This run uses the ASAP7 PDK with modified .lib files. The gates' delay, capacitance and power values were changed, so the results differ from those of the original ASAP7. The other PDK files (.lef, .gds, wire RC) are unchanged.

--- src/rtl/ctrl_sequencer.sv ---
// Step-strobe generator for the multi-cycle CPU: fetch T0..T2, per-opcode execute length,
// memory wait/timeout and Stop/Resume run control. Define INT_EN to add IntReq/IntAck interrupt entry.
module ctrl_sequencer #(
    parameter int IR_W       = 32,
    parameter int OPC_MSB    = 31,
    parameter int STEP_N     = 8,
    parameter int WAIT_LIMIT = 15
) (
    input  logic              Clock,
    input  logic              Reset,
    input  logic [IR_W-1:0]   IR,
    input  logic              MemReady,
    input  logic              Stop,
    input  logic              Resume,
`ifdef INT_EN
    input  logic              IntReq,
    output logic              IntAck,
`endif
    output logic [STEP_N-1:0] Step,
    output logic              Run,
    output logic              MemRd,
    output logic              MemWr,
    output logic              InstrDone,
    output logic              IllegalOp,
    output logic              BusErr
);
    localparam int SW  = $clog2(STEP_N);
    localparam int WCW = (WAIT_LIMIT < 1) ? 1 : $clog2(WAIT_LIMIT + 1);

`ifdef INT_EN
    typedef enum logic [2:0] {S_RESET, S_STEP, S_HALTED, S_INT0, S_INT1} state_t;
`else
    typedef enum logic [1:0] {S_RESET, S_STEP, S_HALTED} state_t;
`endif

    state_t         state_q, state_d;
    logic [SW-1:0]  step_q, step_d;
    logic [WCW-1:0] wait_q, wait_d;

    logic [4:0]     opc;
    logic [SW-1:0]  last_idx;
    logic           unused_ir;
    logic           mem_rd_step, mem_wr_step, in_mem, timeout, hold, done;

    // Index of the final execute step: T(2+LEN).
    function automatic logic [SW-1:0] last_step(input logic [4:0] op);
        logic [2:0] len;
        if (op == 5'd0 || op == 5'd2)                        len = 3'd5;
        else if (op == 5'd14 || op == 5'd15 || op == 5'd18) len = 3'd4;
        else if (op >= 5'd1 && op <= 5'd13)                 len = 3'd3;
        else if (op == 5'd16 || op == 5'd17 || op == 5'd20) len = 3'd2;
        else                                                len = 3'd1;
        return SW'({2'b00, len} + 5'd2);
    endfunction

    assign opc       = IR[OPC_MSB -: 5];
    assign unused_ir = ^IR;
    assign last_idx  = last_step(opc);

    assign mem_rd_step = (step_q == SW'(1)) || (opc == 5'd0 && step_q == SW'(6));
    assign mem_wr_step = (opc == 5'd2) && (step_q == SW'(7));
    assign in_mem      = (state_q == S_STEP) && (mem_rd_step || mem_wr_step);
    assign timeout     = in_mem && !MemReady && (WAIT_LIMIT > 0) && (wait_q == WCW'(WAIT_LIMIT));
    assign hold        = in_mem && !MemReady && !timeout;
    // A stalled final memory step only counts as done on the cycle it completes.
    assign done        = (state_q == S_STEP) && (step_q == last_idx) && !hold && !timeout;

    always_ff @(posedge Clock or negedge Reset) begin
        if (!Reset) begin
            state_q <= S_RESET;
            step_q  <= '0;
            wait_q  <= '0;
        end else begin
            state_q <= state_d;
            step_q  <= step_d;
            wait_q  <= wait_d;
        end
    end

    always_comb begin
        state_d   = state_q;
        step_d    = step_q;
        wait_d    = '0;
        Step      = '0;
        Run       = 1'b0;
        MemRd     = 1'b0;
        MemWr     = 1'b0;
        InstrDone = 1'b0;
        IllegalOp = 1'b0;
        BusErr    = 1'b0;
`ifdef INT_EN
        IntAck    = 1'b0;
`endif
        unique case (state_q)
            S_RESET: begin
                state_d = S_STEP;
                step_d  = '0;
            end
            S_STEP: begin
                Run       = 1'b1;
                Step      = STEP_N'(1) << step_q;
                MemRd     = mem_rd_step && !timeout;
                MemWr     = mem_wr_step && !timeout;
                BusErr    = timeout;
                InstrDone = done;
                IllegalOp = (step_q == SW'(3)) && (opc >= 5'd27);
                if (timeout) begin
                    step_d = '0;
                end else if (hold) begin
                    wait_d = (WAIT_LIMIT > 0) ? wait_q + WCW'(1) : '0;
                end else if (done) begin
                    step_d = '0;
                    // Stop outranks an interrupt request, which stays pending.
                    if (opc == 5'd26 || Stop) state_d = S_HALTED;
`ifdef INT_EN
                    else if (IntReq)          state_d = S_INT0;
`endif
                end else begin
                    step_d = step_q + SW'(1);
                end
            end
            S_HALTED: begin
`ifdef INT_EN
                if (IntReq) begin
                    state_d = S_INT0;
                end else
`endif
                if (Resume && !Stop) begin
                    state_d = S_STEP;
                    step_d  = '0;
                end
            end
`ifdef INT_EN
            S_INT0: begin
                Run     = 1'b1;
                state_d = S_INT1;
            end
            S_INT1: begin
                Run     = 1'b1;
                IntAck  = 1'b1;
                state_d = S_STEP;
                step_d  = '0;
            end
`endif
            default: begin
                state_d = S_RESET;
            end
        endcase
    end
endmodule

--- config.mk ---
export PLATFORM = asap7
export DESIGN_NAME = ctrl_sequencer
export DESIGN_NICKNAME = d
export VERILOG_FILES = /design/src/rtl/ctrl_sequencer.sv
export SDC_FILE = /design/constraint.sdc
export NUM_CORES = 1
export LEC_CHECK = 0
export ABC_AREA = 1
export BC_NLDM_LIB_FILES = /design/modified/asap7sc7p5t_AO_RVT_FF_nldm_211120.lib /design/modified/asap7sc7p5t_INVBUF_RVT_FF_nldm_220122.lib /design/modified/asap7sc7p5t_OA_RVT_FF_nldm_211120.lib /design/modified/asap7sc7p5t_SIMPLE_RVT_FF_nldm_211120.lib /design/modified/asap7sc7p5t_SEQ_RVT_FF_nldm_220123.lib
export BUFFER_PORTS_ARGS = -buffer_cell BUFx2_ASAP7_75t_R
export CAP_MARGIN = 20
export CORE_MARGIN = 1
export CORE_UTILIZATION = 39
export CORNER = BC
export DETAILED_ROUTE_END_ITERATION = 10
export PLACE_DENSITY = 0.66
export SYNTH_ARGS = -nofsm -noshare
export SYNTH_HDL_FRONTEND = slang
export SYNTH_SLANG_ARGS = --single-unit
--- constraint.sdc ---
# times in ps, capacitances in fF
create_clock -name Clock -period 250 [get_ports Clock]
set_input_delay 50 -clock Clock [delete_from_list [all_inputs] [get_ports Clock]]
set_output_delay 50 -clock Clock [all_outputs]
set_load 0.5 [all_outputs]
--- asap7_excerpts/config.mk ---
# Excerpt of asap7/config.mk
# The design's config.mk overrides what is set with ?=.
export DONT_USE_CELLS          = *x1p*_ASAP7* *xp*_ASAP7*
export DONT_USE_CELLS          += SDF* ICG*
export PLACE_DENSITY ?= 0.60
export MIN_ROUTING_LAYER       ?= M2
export MIN_CLK_ROUTING_LAYER   ?= M4
export MAX_ROUTING_LAYER       ?= M7
--- asap7_excerpts/tech.lef ---
# Excerpt of asap7/lef/asap7_tech_1x_201209.lef
LAYER M2
  TYPE ROUTING ;
  DIRECTION HORIZONTAL ;
  WIDTH 0.018 ;
  PITCH 0.045 0.036 ;
END M2
LAYER M3
  TYPE ROUTING ;
  DIRECTION VERTICAL ;
  PITCH 0.036 ;
  WIDTH 0.018 ;
END M3
LAYER M4
  TYPE ROUTING ;
  DIRECTION HORIZONTAL ;
  PITCH 0.048 ;
  WIDTH 0.024 ;
END M4
LAYER M5
  TYPE ROUTING ;
  DIRECTION VERTICAL ;
  PITCH 0.048 ;
  WIDTH 0.024 ;
END M5
LAYER M6
  TYPE ROUTING ;
  DIRECTION HORIZONTAL ;
  PITCH 0.064 ;
  WIDTH 0.032 ;
END M6
LAYER M7
  TYPE ROUTING ;
  DIRECTION VERTICAL ;
  PITCH 0.064 ;
  WIDTH 0.032 ;
  TYPE ROUTING ;
  DIRECTION VERTICAL ;
END M7
# Excerpt of asap7/lef/asap7sc7p5t_28_R_1x_220121a.lef
SITE asap7sc7p5t
  CLASS CORE ;
  SIZE 0.054 BY 0.270 ;
END asap7sc7p5t
--- asap7_excerpts/setRC.tcl ---
# Excerpt of asap7/setRC.tcl
# kohm/um and fF/um, for estimates until the routed wires are extracted.
set_layer_rc -layer M2 -resistance 4.62311E-02 -capacitance 1.84542E-01
set_layer_rc -layer M3 -resistance 3.63251E-02 -capacitance 1.53955E-01
set_layer_rc -layer M4 -resistance 2.03083E-02 -capacitance 1.89434E-01
set_layer_rc -layer M5 -resistance 1.93005E-02 -capacitance 1.71593E-01
set_layer_rc -layer M6 -resistance 1.18619E-02 -capacitance 1.76146E-01
set_layer_rc -layer M7 -resistance 1.25311E-02 -capacitance 1.47030E-01
set_wire_rc -signal -resistance 3.23151E-02 -capacitance 1.73323E-01
set_wire_rc -clock -resistance 5.13971E-02 -capacitance 1.44549E-01
--- asap7_excerpts/modified/cells.lib ---
/* modified .lib: these are not the original PDK's values */
/* An excerpt, not the whole library; the values are the modified ones that the flow read. It holds,
   for a selection of cell families, the type with the most total area after synthesis of the first
   run. Some cells of the worst setup path after layout of the first run are included. Delay tables
   are given for some arcs of that path, cut to the rows and columns near its slews and loads. The
   other tables are samples, cut to their first index points. All files have the units and
   conditions of the first. Other cells, attributes and tables are omitted. */
/* /design/modified/asap7sc7p5t_AO_RVT_FF_nldm_211120.lib (modified) */
library (asap7sc7p5t_AO_RVT_FF_nldm_211120) {
  delay_model : table_lookup;
  capacitive_load_unit (1,ff);
  leakage_power_unit : "1pW";
  time_unit : "1ps";
  voltage_unit : "1V";
  nom_voltage : 0.77;
  lu_table_template (delay_template_7x7_x1) {
    variable_1 : input_net_transition;
    variable_2 : total_output_net_capacitance;
  }
  power_lut_template (power_template_7x7_x1) {
    variable_1 : input_transition_time;
    variable_2 : total_output_net_capacitance;
  }
  cell (AOI21x1_ASAP7_75t_R) {
    area : 0.11664;
    leakage_power () {
      value : 63.8262;
    }
    pin (Y) {
      direction : output;
      function : "(!A1 * !B) + (!A2 * !B)";
      timing () {
        related_pin : "A1";
        timing_sense : negative_unate;
        timing_type : combinational;
        cell_fall (delay_template_7x7_x1) {
          index_1 ("10, 20, 40");
          index_2 ("5.76, 11.52");
          values ( \
            "12.9499, 21.1995", \
            "15.1327, 23.3857", \
            "19.2828, 27.89" \
          );
        }
      }
      internal_power () {
        related_pin : "B";
        when : "(!A1 * !A2)";
        rise_power (power_template_7x7_x1) {
          index_1 ("5, 10, 20");
          index_2 ("0.36, 0.72");
          values ( \
            "0.451472, 0.458119", \
            "0.443874, 0.447562", \
            "0.449775, 0.451094" \
          );
        }
      }
    }
    pin (A1) {
      direction : input;
      capacitance : 1.2026;
    }
    pin (A2) {
      direction : input;
      capacitance : 1.05708;
    }
    pin (B) {
      direction : input;
      capacitance : 1.20437;
    }
  }
}
/* /design/modified/asap7sc7p5t_INVBUF_RVT_FF_nldm_220122.lib (modified) */
library (asap7sc7p5t_INVBUF_RVT_FF_nldm_211120) {
  lu_table_template (delay_template_7x7_x1) {
    variable_1 : input_net_transition;
    variable_2 : total_output_net_capacitance;
  }
  cell (BUFx2_ASAP7_75t_R) {
    area : 0.0729;
    pin (Y) {
      direction : output;
      function : "A";
      timing () {
        related_pin : "A";
        timing_sense : positive_unate;
        timing_type : combinational;
        cell_rise (delay_template_7x7_x1) {
          index_1 ("5, 10");
          index_2 ("1.44, 2.88");
          values ( \
            "10.2664, 12.1166", \
            "11.5, 13.3455" \
          );
        }
      }
    }
    pin (A) {
      direction : input;
      capacitance : 0.646287;
    }
  }
  cell (BUFx6f_ASAP7_75t_R) {
    area : 0.1458;
    leakage_power () {
      value : 273.977;
    }
    pin (Y) {
      direction : output;
      function : "A";
    }
    pin (A) {
      direction : input;
      capacitance : 1.49314;
    }
  }
  cell (INVx1_ASAP7_75t_R) {
    area : 0.04374;
    leakage_power () {
      value : 30.3331;
    }
    pin (Y) {
      direction : output;
      function : "!A";
    }
    pin (A) {
      direction : input;
      capacitance : 0.642693;
    }
  }
  cell (INVx2_ASAP7_75t_R) {
    area : 0.05832;
    pin (Y) {
      direction : output;
      function : "!A";
      timing () {
        related_pin : "A";
        timing_sense : negative_unate;
        timing_type : combinational;
        cell_rise (delay_template_7x7_x1) {
          index_1 ("5, 10");
          index_2 ("1.44, 2.88, 5.76");
          values ( \
            "3.47272, 4.85294, 7.59956", \
            "4.45699, 6.05578, 8.75458" \
          );
        }
      }
    }
    pin (A) {
      direction : input;
      capacitance : 1.24122;
    }
  }
}
/* /design/modified/asap7sc7p5t_OA_RVT_FF_nldm_211120.lib (modified) */
library (asap7sc7p5t_OA_RVT_FF_nldm_211120) {
  lu_table_template (delay_template_7x7_x1) {
    variable_1 : input_net_transition;
    variable_2 : total_output_net_capacitance;
  }
  cell (OAI21x1_ASAP7_75t_R) {
    area : 0.11664;
    leakage_power () {
      value : 108.058;
    }
    pin (Y) {
      direction : output;
      function : "(!A1 * !A2) + (!B)";
      timing () {
        related_pin : "A1";
        timing_sense : negative_unate;
        timing_type : combinational;
        cell_rise (delay_template_7x7_x1) {
          index_1 ("5, 10");
          index_2 ("0.72, 1.44");
          values ( \
            "8.46275, 10.5894", \
            "10.1338, 12.2271" \
          );
        }
      }
    }
    pin (A1) {
      direction : input;
      capacitance : 1.23921;
    }
    pin (A2) {
      direction : input;
      capacitance : 1.07892;
    }
    pin (B) {
      direction : input;
      capacitance : 1.37889;
    }
  }
}
/* /design/modified/asap7sc7p5t_SIMPLE_RVT_FF_nldm_211120.lib (modified) */
library (asap7sc7p5t_SIMPLE_RVT_FF_nldm_250407) {
  lu_table_template (delay_template_7x7) {
    variable_1 : input_net_transition;
    variable_2 : total_output_net_capacitance;
  }
  power_lut_template (power_template_7x7) {
    variable_1 : input_transition_time;
    variable_2 : total_output_net_capacitance;
  }
  cell (AND3x1_ASAP7_75t_R) {
    area : 0.08748;
    cell_leakage_power : 45.7824;
    leakage_power () {
      value : 45.7824;
    }
    pin (Y) {
      direction : output;
      function : "(A * B * C)";
      timing () {
        related_pin : "A";
        timing_sense : positive_unate;
        timing_type : combinational;
        cell_rise (delay_template_7x7) {
          index_1 ("5, 10, 20");
          index_2 ("0.72, 1.44, 2.88");
          values ( \
            "15.7137, 18.2676, 22.6285", \
            "16.9664, 19.5061, 23.8603", \
            "19.4497, 22.0027, 26.3705" \
          );
        }
      }
    }
    pin (A) {
      direction : input;
      capacitance : 0.718654;
    }
    pin (B) {
      direction : input;
      capacitance : 0.673692;
    }
    pin (C) {
      direction : input;
      capacitance : 0.709959;
    }
  }
  cell (NAND2x1_ASAP7_75t_R) {
    area : 0.08748;
    cell_leakage_power : 44.5439;
    leakage_power () {
      value : 44.5439;
    }
    pin (Y) {
      direction : output;
      function : "(!A) + (!B)";
      internal_power () {
        related_pin : "B";
        rise_power (power_template_7x7) {
          index_1 ("5, 10");
          index_2 ("0.72, 1.44, 2.88");
          values ( \
            "0.341869, 0.373774, 0.402966", \
            "0.311805, 0.339486, 0.371682" \
          );
        }
      }
    }
    pin (A) {
      direction : input;
      capacitance : 1.26241;
    }
    pin (B) {
      direction : input;
      capacitance : 1.26424;
    }
  }
  cell (NAND2x2_ASAP7_75t_R) {
    area : 0.1458;
    pin (Y) {
      direction : output;
      function : "(!A) + (!B)";
      timing () {
        related_pin : "A";
        timing_sense : negative_unate;
        timing_type : combinational;
        cell_rise (delay_template_7x7) {
          index_1 ("10, 20");
          index_2 ("1.44, 2.88, 5.76");
          values ( \
            "7.01147, 8.53388, 11.4899", \
            "9.1689, 10.9912, 14.0752" \
          );
        }
      }
    }
    pin (A) {
      direction : input;
      capacitance : 2.45594;
    }
    pin (B) {
      direction : input;
      capacitance : 2.59946;
    }
  }
  cell (NOR2x1_ASAP7_75t_R) {
    area : 0.08748;
    cell_leakage_power : 41.2856;
    leakage_power () {
      value : 41.2856;
    }
    pin (Y) {
      direction : output;
      function : "(!A * !B)";
    }
    pin (A) {
      direction : input;
      capacitance : 1.15481;
    }
    pin (B) {
      direction : input;
      capacitance : 1.17044;
    }
  }
  cell (NOR2x2_ASAP7_75t_R) {
    area : 0.1458;
    pin (Y) {
      direction : output;
      function : "(!A * !B)";
      timing () {
        related_pin : "A";
        timing_sense : negative_unate;
        timing_type : combinational;
        cell_fall (delay_template_7x7) {
          index_1 ("10, 20");
          index_2 ("2.88, 5.76");
          values ( \
            "10.6751, 14.297", \
            "13.5408, 17.5634" \
          );
        }
      }
    }
    pin (A) {
      direction : input;
      capacitance : 2.23481;
    }
    pin (B) {
      direction : input;
      capacitance : 2.36017;
    }
  }
  cell (OR2x2_ASAP7_75t_R) {
    area : 0.08748;
    pin (Y) {
      direction : output;
      function : "(A) + (B)";
      timing () {
        related_pin : "A";
        timing_sense : positive_unate;
        timing_type : combinational;
        cell_fall (delay_template_7x7) {
          index_1 ("5, 10");
          index_2 ("1.44, 2.88, 5.76");
          values ( \
            "20.9415, 24.0374, 29.1976", \
            "22.4357, 25.5291, 30.6961" \
          );
        }
      }
    }
    pin (A) {
      direction : input;
      capacitance : 0.602825;
    }
    pin (B) {
      direction : input;
      capacitance : 0.600644;
    }
  }
  cell (OR2x4_ASAP7_75t_R) {
    area : 0.11664;
    cell_leakage_power : 182.654;
    leakage_power () {
      value : 182.654;
    }
    pin (Y) {
      direction : output;
      function : "(A) + (B)";
    }
    pin (A) {
      direction : input;
      capacitance : 0.601667;
    }
    pin (B) {
      direction : input;
      capacitance : 0.600519;
    }
  }
  cell (TIEHIx1_ASAP7_75t_R) {
    area : 0.04374;
    cell_leakage_power : 0.830252;
    leakage_power () {
      value : 0.830252;
    }
    pin (H) {
      direction : output;
      function : "1";
    }
  }
  cell (XOR2x2_ASAP7_75t_R) {
    area : 0.16038;
    cell_leakage_power : 119.867;
    leakage_power () {
      value : 119.867;
    }
    pin (Y) {
      direction : output;
      function : "(A * !B) + (!A * B)";
      timing () {
        related_pin : "A";
        timing_sense : non_unate;
        timing_type : combinational;
        cell_rise (delay_template_7x7) {
          index_1 ("5, 10, 20");
          index_2 ("1.44, 2.88, 5.76");
          values ( \
            "29.5733, 32.8831, 38.5173", \
            "31.4519, 34.7669, 40.4", \
            "34.7189, 38.0368, 43.6734" \
          );
        }
      }
    }
    pin (A) {
      direction : input;
      capacitance : 1.13524;
    }
    pin (B) {
      direction : input;
      capacitance : 1.23318;
    }
  }
}
/* /design/modified/asap7sc7p5t_SEQ_RVT_FF_nldm_220123.lib (modified) */
library (asap7sc7p5t_SEQ_RVT_FF_nldm_220123) {
  lu_table_template (delay_template_7x7) {
    variable_1 : input_net_transition;
    variable_2 : total_output_net_capacitance;
  }
  power_lut_template (passive_power_template_7x1) {
    variable_1 : input_transition_time;
  }
  cell (DFFASRHQNx1_ASAP7_75t_R) {
    area : 0.37908;
    leakage_power () {
      value : 116.309;
    }
    pin (QN) {
      direction : output;
      function : "IQN";
      timing () {
        related_pin : "CLK";
        timing_sense : non_unate;
        timing_type : rising_edge;
        cell_rise (delay_template_7x7) {
          index_1 ("10, 20");
          index_2 ("5.76, 11.52, 23.04");
          values ( \
            "40.8317, 52.5467, 74.3562", \
            "42.7563, 54.4669, 76.2767" \
          );
        }
      }
    }
    pin (CLK) {
      direction : input;
      capacitance : 0.49812;
      internal_power () {
        when : "(!D * !RESETN * !SETN * !QN)";
        rise_power (passive_power_template_7x1) {
          index_1 ("5, 10, 20");
          values ( \
            "0.377985, 0.372516, 0.367218" \
          );
        }
      }
    }
    pin (D) {
      direction : input;
      capacitance : 0.617195;
    }
    pin (RESETN) {
      direction : input;
      capacitance : 0.79488;
    }
    pin (SETN) {
      direction : input;
      capacitance : 1.15282;
    }
    ff (IQN,IQNN) {
      clear : "!SETN";
      clocked_on : "CLK";
      next_state : "!D";
      preset : "!RESETN";
    }
  }
}
Results with the modified .lib:
# Word level (Yosys, flattened, before mapping)
# Cells that the tools add are included.
# W data, S select, Z words.
# totals
reg_bits	9
inputBits	37
out_inout_bits	14
word_cells	88
# op_classes
n_addsub	3
order_cmp	3
eq_ne	22
shifts	1
muxes	25
n_reduce_logical	31
# ops
cell	n
$eq A5 B5 Y1 const B	5
$mux W3	6
$logic_and A1 B1 Y1	14
$mux W2	7
$mux W4	3
$eq A5 B4 Y1 const B	2
$pmux W3 S3	1
$logic_or A1 B1 Y1	8
$mux W8	1
$ne A2 B2 Y1 const B	4
$shl A1 B3 Y8 const A	1
$eq A3 B3 Y1 const B	2
$mux W1	6
$pmux W2 S3	1
$eq A5 B2 Y1 const B	1
$ge A5 B1 Y1 const B	1
$ge A5 B5 Y1 const B	1
$le A5 B4 Y1 const B	1
$logic_not A5 Y1	1
$reduce_and A5 Y1	1
$add A4 B1 Y4 const B	1
$eq A4 B4 Y1 const B	1
$logic_not A1 Y1	4
$add A3 B1 Y3 const B	1
11 further kinds	11

# Longest topological paths before layout
# Gate-level depths: netlist of the first run.
# depth
ltp_word	16
depth_mapped	13

# Worst setup path before layout of the first run
# OpenSTA, ideal clock, no wires.
# synth_path
kind	input -> output
startpoint	in IR[31]
endpoint	out InstrDone
arrival_ps	149.3
setup_slack_ps	50.7
stages	10
path_cell_list	INVx1 -> AO21x1 -> INVx1 -> AOI21x1 -> INVx1 -> NAND2x1 -> AOI21x1 -> NAND2x1 -> OR2x2 -> INVx2
# synth_via
elab_chain_cells	13
# synth_rtl
item	line_no	source
start: declaration	11	input logic [IR_W-1:0] IR,
parallel branches: the longest is 11 deep, another holds $ge A5 B1 Y1	n/a	
$logic_and A1 B1 Y1 (*)	66	assign done = (state_q == S_STEP) && (step_q == last_idx) && !hold && !timeout;
$mux W1 (*)	94	unique case (state_q)
end: declaration	23	output logic InstrDone,
# Every way passes the cells marked *.

# Worst setup path in the final report of the first run
# layout_path
startpoint	reg step_q[1]
endpoint	out InstrDone
# layout_via
elab_chain_cells	13
# layout_rtl
item	line_no	source
start: declaration	37	logic [SW-1:0] step_q, step_d;
start signal: assignment	75	step_q <= step_d;
$eq A3 B3 Y1	60	assign mem_rd_step = (step_q == SW'(1)) || (opc == 5'd0 && step_q == SW'(6));
$logic_and A1 B1 Y1	60	
$logic_or A1 B1 Y1	60	
$logic_or A1 B1 Y1	62	assign in_mem = (state_q == S_STEP) && (mem_rd_step || mem_wr_step);
$logic_and A1 B1 Y1	62	
$logic_and A1 B1 Y1	63, 64	
$logic_and A1 B1 Y1	63	assign timeout = in_mem && !MemReady && (WAIT_LIMIT > 0) && (wait_q == WCW'(WAIT_LIMIT));
$logic_not A1 Y1	64, 66	
$logic_and A1 B1 Y1	64	assign hold = in_mem && !MemReady && !timeout;
$logic_not A1 Y1	66	
$logic_and A1 B1 Y1	66	
$logic_and A1 B1 Y1 (*)	66	
$mux W1 (*)	94	
# Every way passes the cells marked *; elsewhere a longest branch is shown, timed or not.

# Use of the excerpt's cells after synthesis of the first run
# synth_cell_usage
lib_cell	n	area_um2
DFFASRHQNx1	9	3.412
AOI21x1	22	2.566
NAND2x1	15	1.312
INVx1	21	0.919
NAND2x2	6	0.875
NOR2x1	10	0.875
NOR2x2	6	0.875
INVx2	6	0.350
BUFx6f	2	0.292
AND3x1	3	0.262
XOR2x2	1	0.160
OAI21x1	1	0.117
OR2x4	1	0.117
OR2x2	1	0.087
TIEHIx1	1	0.044
types not in the excerpt (12)	22	3.193
total	127	15.455

# Slew, load and delay along the final worst setup path of the first run
# Extracted parasitics: loads include the wires, and delays are computed at the effective capacitance, not at the whole load.
# layout_path_start
kind	register -> output
launch_clock_arrival_ps	22.8
# layout_arcs
lib_cell	arc	edges	wire_delay_in_ps	in_slew_ps	fanout	load_cap_fF	cell_delay_ps	out_arrival_ps
DFFASRHQNx1	CLK to QN	rise to rise	0.0	10.3	7	9.82	48.4	71.1
INVx2	A to Y	rise to fall	1.5	50.4	3	6.79	14.9	87.5
NAND2x2	B to Y	fall to rise	0.5	20.4	4	5.38	12.5	100.6
NOR2x2	A to Y	rise to fall	0.4	16.8	2	3.26	13.1	114.1
NAND2x2	A to Y	fall to rise	0.3	15.9	2	2.40	9.4	123.8
AOI21x1	A1 to Y	rise to fall	0.2	10.5	5	7.26	14.7	138.6
INVx4	A to Y	fall to rise	1.0	27.9	2	5.64	8.8	148.4
NAND2x2	B to Y	rise to fall	0.6	11.4	2	1.98	5.4	154.4
OR2x2	A to Y	fall to fall	0.1	6.7	1	1.31	21.1	175.7
INVx2	A to Y	fall to rise	0.1	9.6	1	0.67	3.5	179.3
BUFx2	A to Y	rise to rise	0.0	3.5	1	0.64	8.9	188.2
# layout_path_end
arrival_ps	188.3
t_required_ps	200.0
setup_slack_ps	11.7

Results with the modified .lib:
==> results.py, run 1 <==
metrics = {
    "sta": {
        "slew-limit-headroom_pct": 82.84,
        "period_needed_ps": 238.3,
        "tightest_slew_ps": 54.92,
        "finalHoldViolCount": 0,
        "setup_tns_ps": 0,
        "fin_skew_ps": 1.150,
        "drv_slew": 0,
        "max_freq_mhz": 4197,
        "setup_viol": 0,
        "rsz0062_at_grt": "false",
        "finalCritPeriodShare_pct": 95.31,
    },
    "place": {
        "gp_congestion": 0.4990,
        "hpwlAfterDp_um": 235.1,
        "port_buffers": 23,
        "dp_cells": 201,
    },
    "synthesis": {
        "ys_seq_area_share_pct": 22.08,
        "synth_commonest_cells": "22 x AOI21x1, 21 x INVx1, 15 x NAND2x1",
        "avgSynthCellArea_um2": 0.1217,
        "ys_ff_latch": 9,
        "synth_top_area_share_pct": 22.08,
        "syn_inst": 127,
        "synth_ff_type": "DFFASRHQNx1",
        "ys.warnings.count": 1,
        "ys_types": 27,
        "synth_area_um2": 15.46,
        "synth_compound_area_share_pct": 24.81,
        "synth_most_common_cell": "AOI21x1",
        "synth_xor_area_share_pct": 1.038,
        "yosys.area_share.simple_pct": 39.25,
        "synthAdderAreaFrac_pct": 0,
        "synth_top_cell_by_area": "DFFASRHQNx1",
        "synth_comb_area_leader": "simple AND/OR/NAND/NOR gates",
        "synthArstFlopShare_pct": 100.0,
        "synth_area_leaders": "DFFASRHQNx1 22%, AOI21x1 17%, NAND2x1 8.5%, INVx1 5.9%, NAND2x2 5.7%",
    },
    "routing": {
        "postRouteAntennaNets": 0,
        "wirelength_um": 267,
        "drt_iter0_markers": 8,
        "num_vias": 1068,
        "drc": 0,
        "post_drt_wl_per_cell_um": 1.302,
        "drt_pass1_iterations": 2,
        "avgViaCountPerCell": 5.210,
    },
    "clock_tree": {
        "cts_max_level": 1,
        "clkSlewWorstSetupHoldPaths_ps": 10,
        "ctsRootBufferMaster": "BUFx2",
        "cts_hold_buf": 0,
        "numCtsBuffers": 3,
        "cts_resized": 0,
        "cts_tree": "done",
        "insertion_delay_ps": 23,
        "cts_sinks": 9,
        "clk_path_buf_depth": 2,
        "cts_setup_buffers": 0,
    },
    "finish": {
        "drive_gt1_share_pct": 36.48,
        "fin_nets": 197,
        "num_antenna_cells": 0,
        "final_cells": 205,
        "areaGrowthSynthToFinish_pct": 20.85,
    },
    "job": {
        "maxCapViolations": 0,
    },
    "worst_setup_path": {
        "start_kind": "register",
        "max_stage_delay_ps": 48,
        "cp.buffers_inverters": 4,
        "startpoint": "step_q[1]",
        "crit_fanout": 7,
        "reg2reg_to": "wait_q[1]",
        "cp-end-kind": "output port",
        "arrival_ps": 188,
        "critPathKind": "register to output port",
        "cp_cell_sequence": "INVx2 -> NAND2x2 -> NOR2x2 -> NAND2x2 -> AOI21x1 -> INVx4 -> NAND2x2 -> OR2x2 -> INVx2 -> BUFx2",
        "path_delay_family": "simple AND/OR/NAND/NOR gates",
        "reg2reg_setup_slack_ps": 85,
        "r2r-start": "step_q[1]",
        "cp_common_cell": "NAND2x2",
        "reg2reg_depth": 8,
        "worstPathRequired_ps": 200,
        "cp.depth": 10,
        "cp_slowest_cell": "DFFASRHQNx1",
    },
    "floorplanning": {
        "chipHeight_um": 8.295,
        "pin_count": 51,
        "core_um2": 38.90,
        "die_w_um": 8.295,
        "rows": 23,
        "start_util_pct": 39.73,
        "die-area_um2": 68.81,
    },
    "global_routing": {
        "grt.total_usage_pct": 5.445,
        "grt_overflow": 0,
        "grt_pass1_vias": 1078,
        "grt_max_degree": 10,
        "grt_first_pass_wirelength_um": 479,
    },
    "power_and_ir_drop": {
        "leakagePower_nw": 7.439,
        "finalPower_mw": 0.4385,
        "ir_drop_uv": 5483,
        "powerDensity_nw_per_um2": 23480,
    },
    "worst_hold_path": {
        "min_path_type": "input pin to asynchronous set/reset pin",
    },
    "outcome": {
        "outcome": "completed",
    },
}
## stage by stage
step	worst slack, ps	hold WS (ps)	cell area (um^2)	util [%]
finish	11.72	27.39	18.68	48.01
global route	4.495	26.87	18.68	48.01
CTS	11.74	27.32	18.68	48.01
detailed placement	19.09	33.10	18.41	47.34
global placement	20.75	31.89	18.41	47.34
floorplan	50.73	30.99	15.80	-
## worst max-delay path by stage
stage           endpoint  slack, ps
2_1_floorplan  InstrDone         51
3_3_place_gp   InstrDone         21
3_5_place_dp   InstrDone         19
4_1_cts        InstrDone         12
5_1_grt        InstrDone          4
6_report       InstrDone         12
## logic make-up (layout without fill, tap and decap cells)
group                  Yosys count  after routing
other                            1              9
XOR/XNOR                         1              1
AND/OR/NAND/NOR                 52             52
buffers and inverters           33             57
flip-flops                       9              9
AO/OA/AOI/OAI                   31             31
## report_power, final
part / internal (mW) / switching (mW) / total [mW]
Clock: 0.0216 / 0.0198 / 0.0413
Sequential: 0.0696 / 0.0407 / 0.110
Combinational: 0.128 / 0.159 / 0.287
## state kept, by name, indices dropped and copies added, names as in the netlist
name,flops
wait_q,4
step_q,3
state_q,2
## routing by layer
layer  share of wire [%]  vias to the layer above  wire [um]  global-route usage, %
M1                     -                      450          -                      -
M2                    37                      560        100                  11.47
M3                    51                       44        135                  11.23
M4                   7.1                       14         19                  1.707
M5                   4.5                        0         12                  2.114
M6                     0                        0          0                      0
M7                     0                        -          0                      0
## cells in the final DEF, fill, tap and decap left out, drive strengths merged
master     count
XOR2           1
INV           31
AND2           1
TIEHI          9
OAI21          1
AO21           4
AOI21         22
DFFASRHQN      9
OR2            2
OR5            1
BUF           26
NAND2         21
AOI211         1
AO31           2
AND3           3
NAND3          6
NOR2          16
AND4           2
AOI22          1
## layout make-up
class,instances,area [um^2]
Clock inverter,1,0.04374
Fill cell,226,20.22
Clock buffer,3,0.2187
Timing Repair Buffer,23,1.677
Tie cell,9,0.3937
Tap cell,46,1.341
Inverter,30,1.531
Sequential cell,9,3.412
Multi-Input combinational cell,84,10.06
No activity file was read; power rests on OpenSTA's default activity.
==> run 2: changes to the inputs <==
Settings changed: CAP_MARGIN 20 to unset, RECOVER_POWER set to 100, SLEW_MARGIN set to 20.
Results with the modified .lib:
==> results.py, run 2 (synthesis gave the netlist of run 1 again) <==
metrics = {
    "clock_tree": {
        "cts_max_level": 1,
        "cts_resized": 0,
        "cts_sinks": 9,
        "numCtsBuffers": 3,
        "ctsRootBufferMaster": "BUFx2",
        "cts_setup_buffers": 0,
        "cts_hold_buf": 0,
        "clk_path_buf_depth": 2,
        "clkSlewWorstSetupHoldPaths_ps": 10,
        "cts_tree": "done",
        "insertion_delay_ps": 23,
    },
    "finish": {
        "final_common_cell": "BUFx2",
        "largest_register": "wait_q",
        "final_cells": 205,
        "final_cell_mix": "26 x BUFx2, 23 x INVx1, 22 x AOI21x1",
        "fin_nets": 197,
        "fillers": 229,
        "multi_input_area_um2": 9.885,
        "drive_gt1_share_pct": 33.96,
        "num_antenna_cells": 0,
        "largest_reg_flops": 4,
        "areaGrowthSynthToFinish_pct": 19.62,
        "top_regs": "wait_q x4, step_q x3, state_q x2",
        "seq_area_um2": 3.412,
    },
    "power_and_ir_drop": {
        "powerDensity_nw_per_um2": 23260,
        "finalPower_mw": 0.4301,
        "leakagePower_nw": 7.324,
        "ir_drop_uv": 5382,
    },
    "job": {
        "maxCapViolations": 0,
    },
    "sta": {
        "fin_skew_ps": 1.190,
        "finalHoldViolCount": 0,
        "drv_slew": 0,
        "slew-limit-headroom_pct": 83.22,
        "setup_tns_ps": 0,
        "fin_hold_ws_ps": 27.40,
        "rsz0062_at_grt": "false",
        "tightest_slew_ps": 53.69,
        "setup_viol": 0,
        "max_freq_mhz": 4168,
        "finalCritPeriodShare_pct": 95.97,
        "period_needed_ps": 239.9,
    },
    "routing": {
        "drt_iter0_markers": 8,
        "num_vias": 1068,
        "drt_pass1_iterations": 2,
        "avgViaCountPerCell": 5.210,
        "postRouteAntennaNets": 0,
        "post_drt_wl_per_cell_um": 1.312,
        "wirelength_um": 269,
        "drc": 0,
    },
    "worst_setup_path": {
        "worstPathRequired_ps": 200,
        "crit_fanout": 7,
        "arrival_ps": 190,
        "max_stage_delay_ps": 48,
        "critPathKind": "register to output port",
        "cp_cell_sequence": "INVx2 -> NAND2x1 -> NOR2x2 -> AOI21x1 -> AOI21x1 -> INVx4 -> NAND2x2 -> OR2x2 -> INVx2 -> BUFx2",
        "start_kind": "register",
        "cp-end-kind": "output port",
        "cp_slowest_cell": "DFFASRHQNx1",
    },
    "floorplanning": {
        "die-area_um2": 68.81,
        "chipHeight_um": 8.295,
        "die_w_um": 8.295,
        "pin_count": 51,
        "rows": 23,
        "core_um2": 38.90,
        "start_util_pct": 39.73,
    },
    "place": {
        "port_buffers": 23,
        "dp_cells": 201,
        "hpwlAfterDp_um": 235.1,
        "gp_congestion": 0.4990,
    },
    "outcome": {
        "outcome": "completed",
    },
    "global_routing": {
        "grt_pass1_vias": 1078,
        "grt_first_pass_wirelength_um": 479,
        "grt_overflow": 0,
        "grt.total_usage_pct": 5.445,
        "grt_max_degree": 10,
    },
    "worst_hold_path": {
        "min_path_type": "input pin to asynchronous set/reset pin",
    },
}
-- run 2: cell count changes in the layout (fill, tap and decap cells not counted) --
cell / change
INVx1: +1
INVx2: -1
NAND2x1: +1
NAND2x2: -1
NOR2x1: +2
NOR2x2: -2
-- run 2: worst paths after layout --
path                       startpoint          to  slack [ps]  cells past startpoint
min                             Reset  state_q[1]          27                      1
max reg2reg                 step_q[1]   wait_q[1]          82                      8
min in group Clock          wait_q[3]   wait_q[3]          34                      2
min reg2reg                 wait_q[3]   wait_q[3]          34                      2
max in group asynchronous       Reset   step_q[2]         214                      1
max                         step_q[1]   InstrDone          10                     10
-- run 2: layout make-up --
class / count / area share, %
clock buffers: 3 / 1.183
clock inverters: 1 / 0.2366
inverters: 30 / 8.202
multi-input cells: 84 / 53.47
flip-flops and latches: 9 / 18.45
well taps: 46 / 7.256
tie cells: 9 / 2.129
repair buffers: 23 / 9.069
-- run 2: critical path: cells and delay by family, from the launching register on --
kind | cells | cell delay, ps
AO/OA/AOI/OAI | 2 | 25
buffers and inverters | 4 | 34
AND/OR/NAND/NOR | 4 | 56
flip-flops | 1 | 48
-- run 2: power by group --
group          internal [mW]  switching, mW  leakage, nW
combinational          0.126          0.154         6.59
clock                 0.0216         0.0197        0.152
sequential            0.0695         0.0396        0.579
total                  0.217          0.213         7.32
-- run 2: through the flow --
step                      instance area (um^2)  setup WS, ps  utilization (%)
after floorplan                          15.80         50.73                -
after global placement                   18.41         20.75            47.34
after detailed placement                 18.41         19.09            47.34
after CTS                                18.68         11.74            48.01
after global routing                     18.49         3.685            47.53
final                                    18.49         10.06            47.53
-- run 2: per-layer routing --
metal / share of wire (%) / routed length, um / GRT usage [%]
M4: 7.1 / 19 / 1.707
M5: 4.5 / 12 / 2.114
M7: 0 / 0 / 0
M3: 50 / 135 / 11.23
M6: 0 / 0 / 0
M2: 38 / 102 / 11.47
==> run 3: changes to the inputs <==
Settings changed: CORE_UTILIZATION 39 to 25, PLACE_DENSITY 0.66 to 0.47.
Results with the modified .lib:
==> results.py, run 3 (synthesis gave the netlist of run 1 again) <==
metrics = {
    "sta": {
        "slew-limit-headroom_pct": 83.36,
        "setup_viol": 0,
        "tightest_slew_ps": 53.25,
        "drv_slew": 0,
        "worst_slack_ps": 11.54,
        "fin_skew_ps": 1.320,
        "period_needed_ps": 238.5,
        "setup_tns_ps": 0,
        "max_freq_mhz": 4194,
        "finalHoldViolCount": 0,
        "finalCritPeriodShare_pct": 95.38,
        "rsz0062_at_grt": "false",
    },
    "finish": {
        "largest_reg_flops": 4,
        "num_antenna_cells": 0,
        "final_cell_mix": "26 x BUFx2, 24 x INVx1, 22 x AOI21x1",
        "fin_util_pct": 31.75,
        "final_common_cell": "BUFx2",
        "areaGrowthSynthToFinish_pct": 21.60,
        "drive_gt1_share_pct": 33.13,
        "fin_nets": 198,
        "largest_register": "wait_q",
        "top_regs": "wait_q x4, step_q x3, state_q x2",
    },
    "clock_tree": {
        "clk_path_buf_depth": 2,
        "cts_sinks": 9,
        "insertion_delay_ps": 23,
        "cts_tree": "done",
        "numCtsBuffers": 3,
        "cts_hold_buf": 0,
        "cts_resized": 0,
        "clkSlewWorstSetupHoldPaths_ps": 10,
        "cts_setup_buffers": 0,
        "ctsRootBufferMaster": "BUFx2",
        "cts_max_level": 1,
    },
    "worst_hold_path": {
        "min_path_type": "input pin to asynchronous set/reset pin",
    },
    "power_and_ir_drop": {
        "clkPwrFrac_pct": 9.5,
        "power_switching_share_pct": 49.42,
        "powerDensity_nw_per_um2": 22870,
        "p_seq_share_pct": 24.8,
        "p_sw_mw": 0.2124,
        "leakagePower_nw": 7.423,
        "comb_power_share_pct": 65.8,
        "ir_drop_uv": 3625,
        "p_int_mw": 0.2174,
        "finalPower_mw": 0.4298,
    },
    "floorplanning": {
        "start_util_pct": 26.11,
        "die_w_um": 9.862,
        "core_um2": 59.19,
        "rows": 28,
        "die-area_um2": 97.26,
        "chipHeight_um": 9.862,
        "pin_count": 51,
    },
    "global_routing": {
        "grt_max_degree": 10,
        "grt_overflow": 0,
        "grt.total_usage_pct": 3.808,
        "grt_pass1_vias": 1030,
        "grt_first_pass_wirelength_um": 475,
    },
    "routing": {
        "post_drt_wl_per_cell_um": 1.347,
        "drt_iter0_markers": 2,
        "avgViaCountPerCell": 5.148,
        "drc": 0,
        "num_vias": 1112,
        "postRouteAntennaNets": 0,
        "drt_pass1_iterations": 2,
        "wirelength_um": 291,
    },
    "outcome": {
        "outcome": "completed",
    },
    "worst_setup_path": {
        "worstPathRequired_ps": 200,
        "cp_slowest_cell": "DFFASRHQNx1",
        "cp.buffers_inverters": 4,
        "arrival_ps": 188,
        "path_delay_family": "simple AND/OR/NAND/NOR gates",
        "cp_cell_sequence": "INVx4 -> NAND3x2 -> NOR2x1 -> AOI21x1 -> AOI21x1 -> INVx4 -> NAND2x1 -> OR2x2 -> INVx2 -> BUFx2",
        "critPathKind": "register to output port",
        "cp-end-kind": "output port",
        "max_stage_delay_ps": 50,
        "crit_fanout": 6,
        "start_kind": "register",
    },
    "place": {
        "port_buffers": 23,
        "gp_congestion": 0.5301,
        "dp_slack_ps": 19.72,
        "hpwlAfterDp_um": 257.4,
    },
    "job": {
        "maxCapViolations": 0,
    },
}
run 3: power groups by stage:
stage          combinational [mW]  clock (mW)  sequential (mW)
4_1_cts                     0.299      0.0409            0.107
2_1_floorplan               0.284           0           0.0876
3_3_place_gp                0.296           0            0.108
6_report                    0.283      0.0407            0.106
5_1_grt                     0.296      0.0435            0.108
3_5_place_dp                0.298           0            0.108
run 3: worst register-to-register path: cells and delay by family, from the launching register on:
family                 cells  stage delay [ps]
flip-flops                 1               49
AND/OR/NAND/NOR            4               48
AO/OA/AOI/OAI              3               48
buffers and inverters      1               12
run 3: worst paths after layout:
kind / end / cells after the start / slack, ps / from
setup / recovery: InstrDone / 10 / 12 / step_q[2]
hold / removal: step_q[0] / 1 / 28 / Reset
setup reg to reg: wait_q[1] / 8 / 83 / step_q[2]
hold reg to reg: wait_q[3] / 2 / 33 / wait_q[3]
max in group asynchronous: wait_q[2] / 1 / 213 / Reset
min in group Clock: wait_q[3] / 2 / 33 / wait_q[3]
run 3: metrics by stage:
stage | std cells | instance area [um^2] | hold WS, ps
after floorplan | 135 | 15.80 | 30.99
final | 216 | 18.79 | 27.91
after CTS | 216 | 19.06 | 27.90
after global placement | 212 | 18.79 | 32.08
after detailed placement | 212 | 18.79 | 32.44
after global routing | 216 | 18.79 | 27.38
run 3: cell type report:
class,instances,area [um^2]
inverter,30,1.502
tap,56,1.633
multi-input combinational,84,9.827
timing repair buffer,24,1.764
clock inverter,1,0.04374
tie,9,0.3937
sequential,9,3.412
fill,312,40.40
clock buffer,3,0.2187
run 3: layer usage:
metal	vias up	wire, um	global-route usage (%)
M7	-	0	0
M6	0	0	0
M5	0	12	1.344
M4	14	17	1.457
M3	39	139	7.234
M2	607	122	8.530
M1	452	-	-
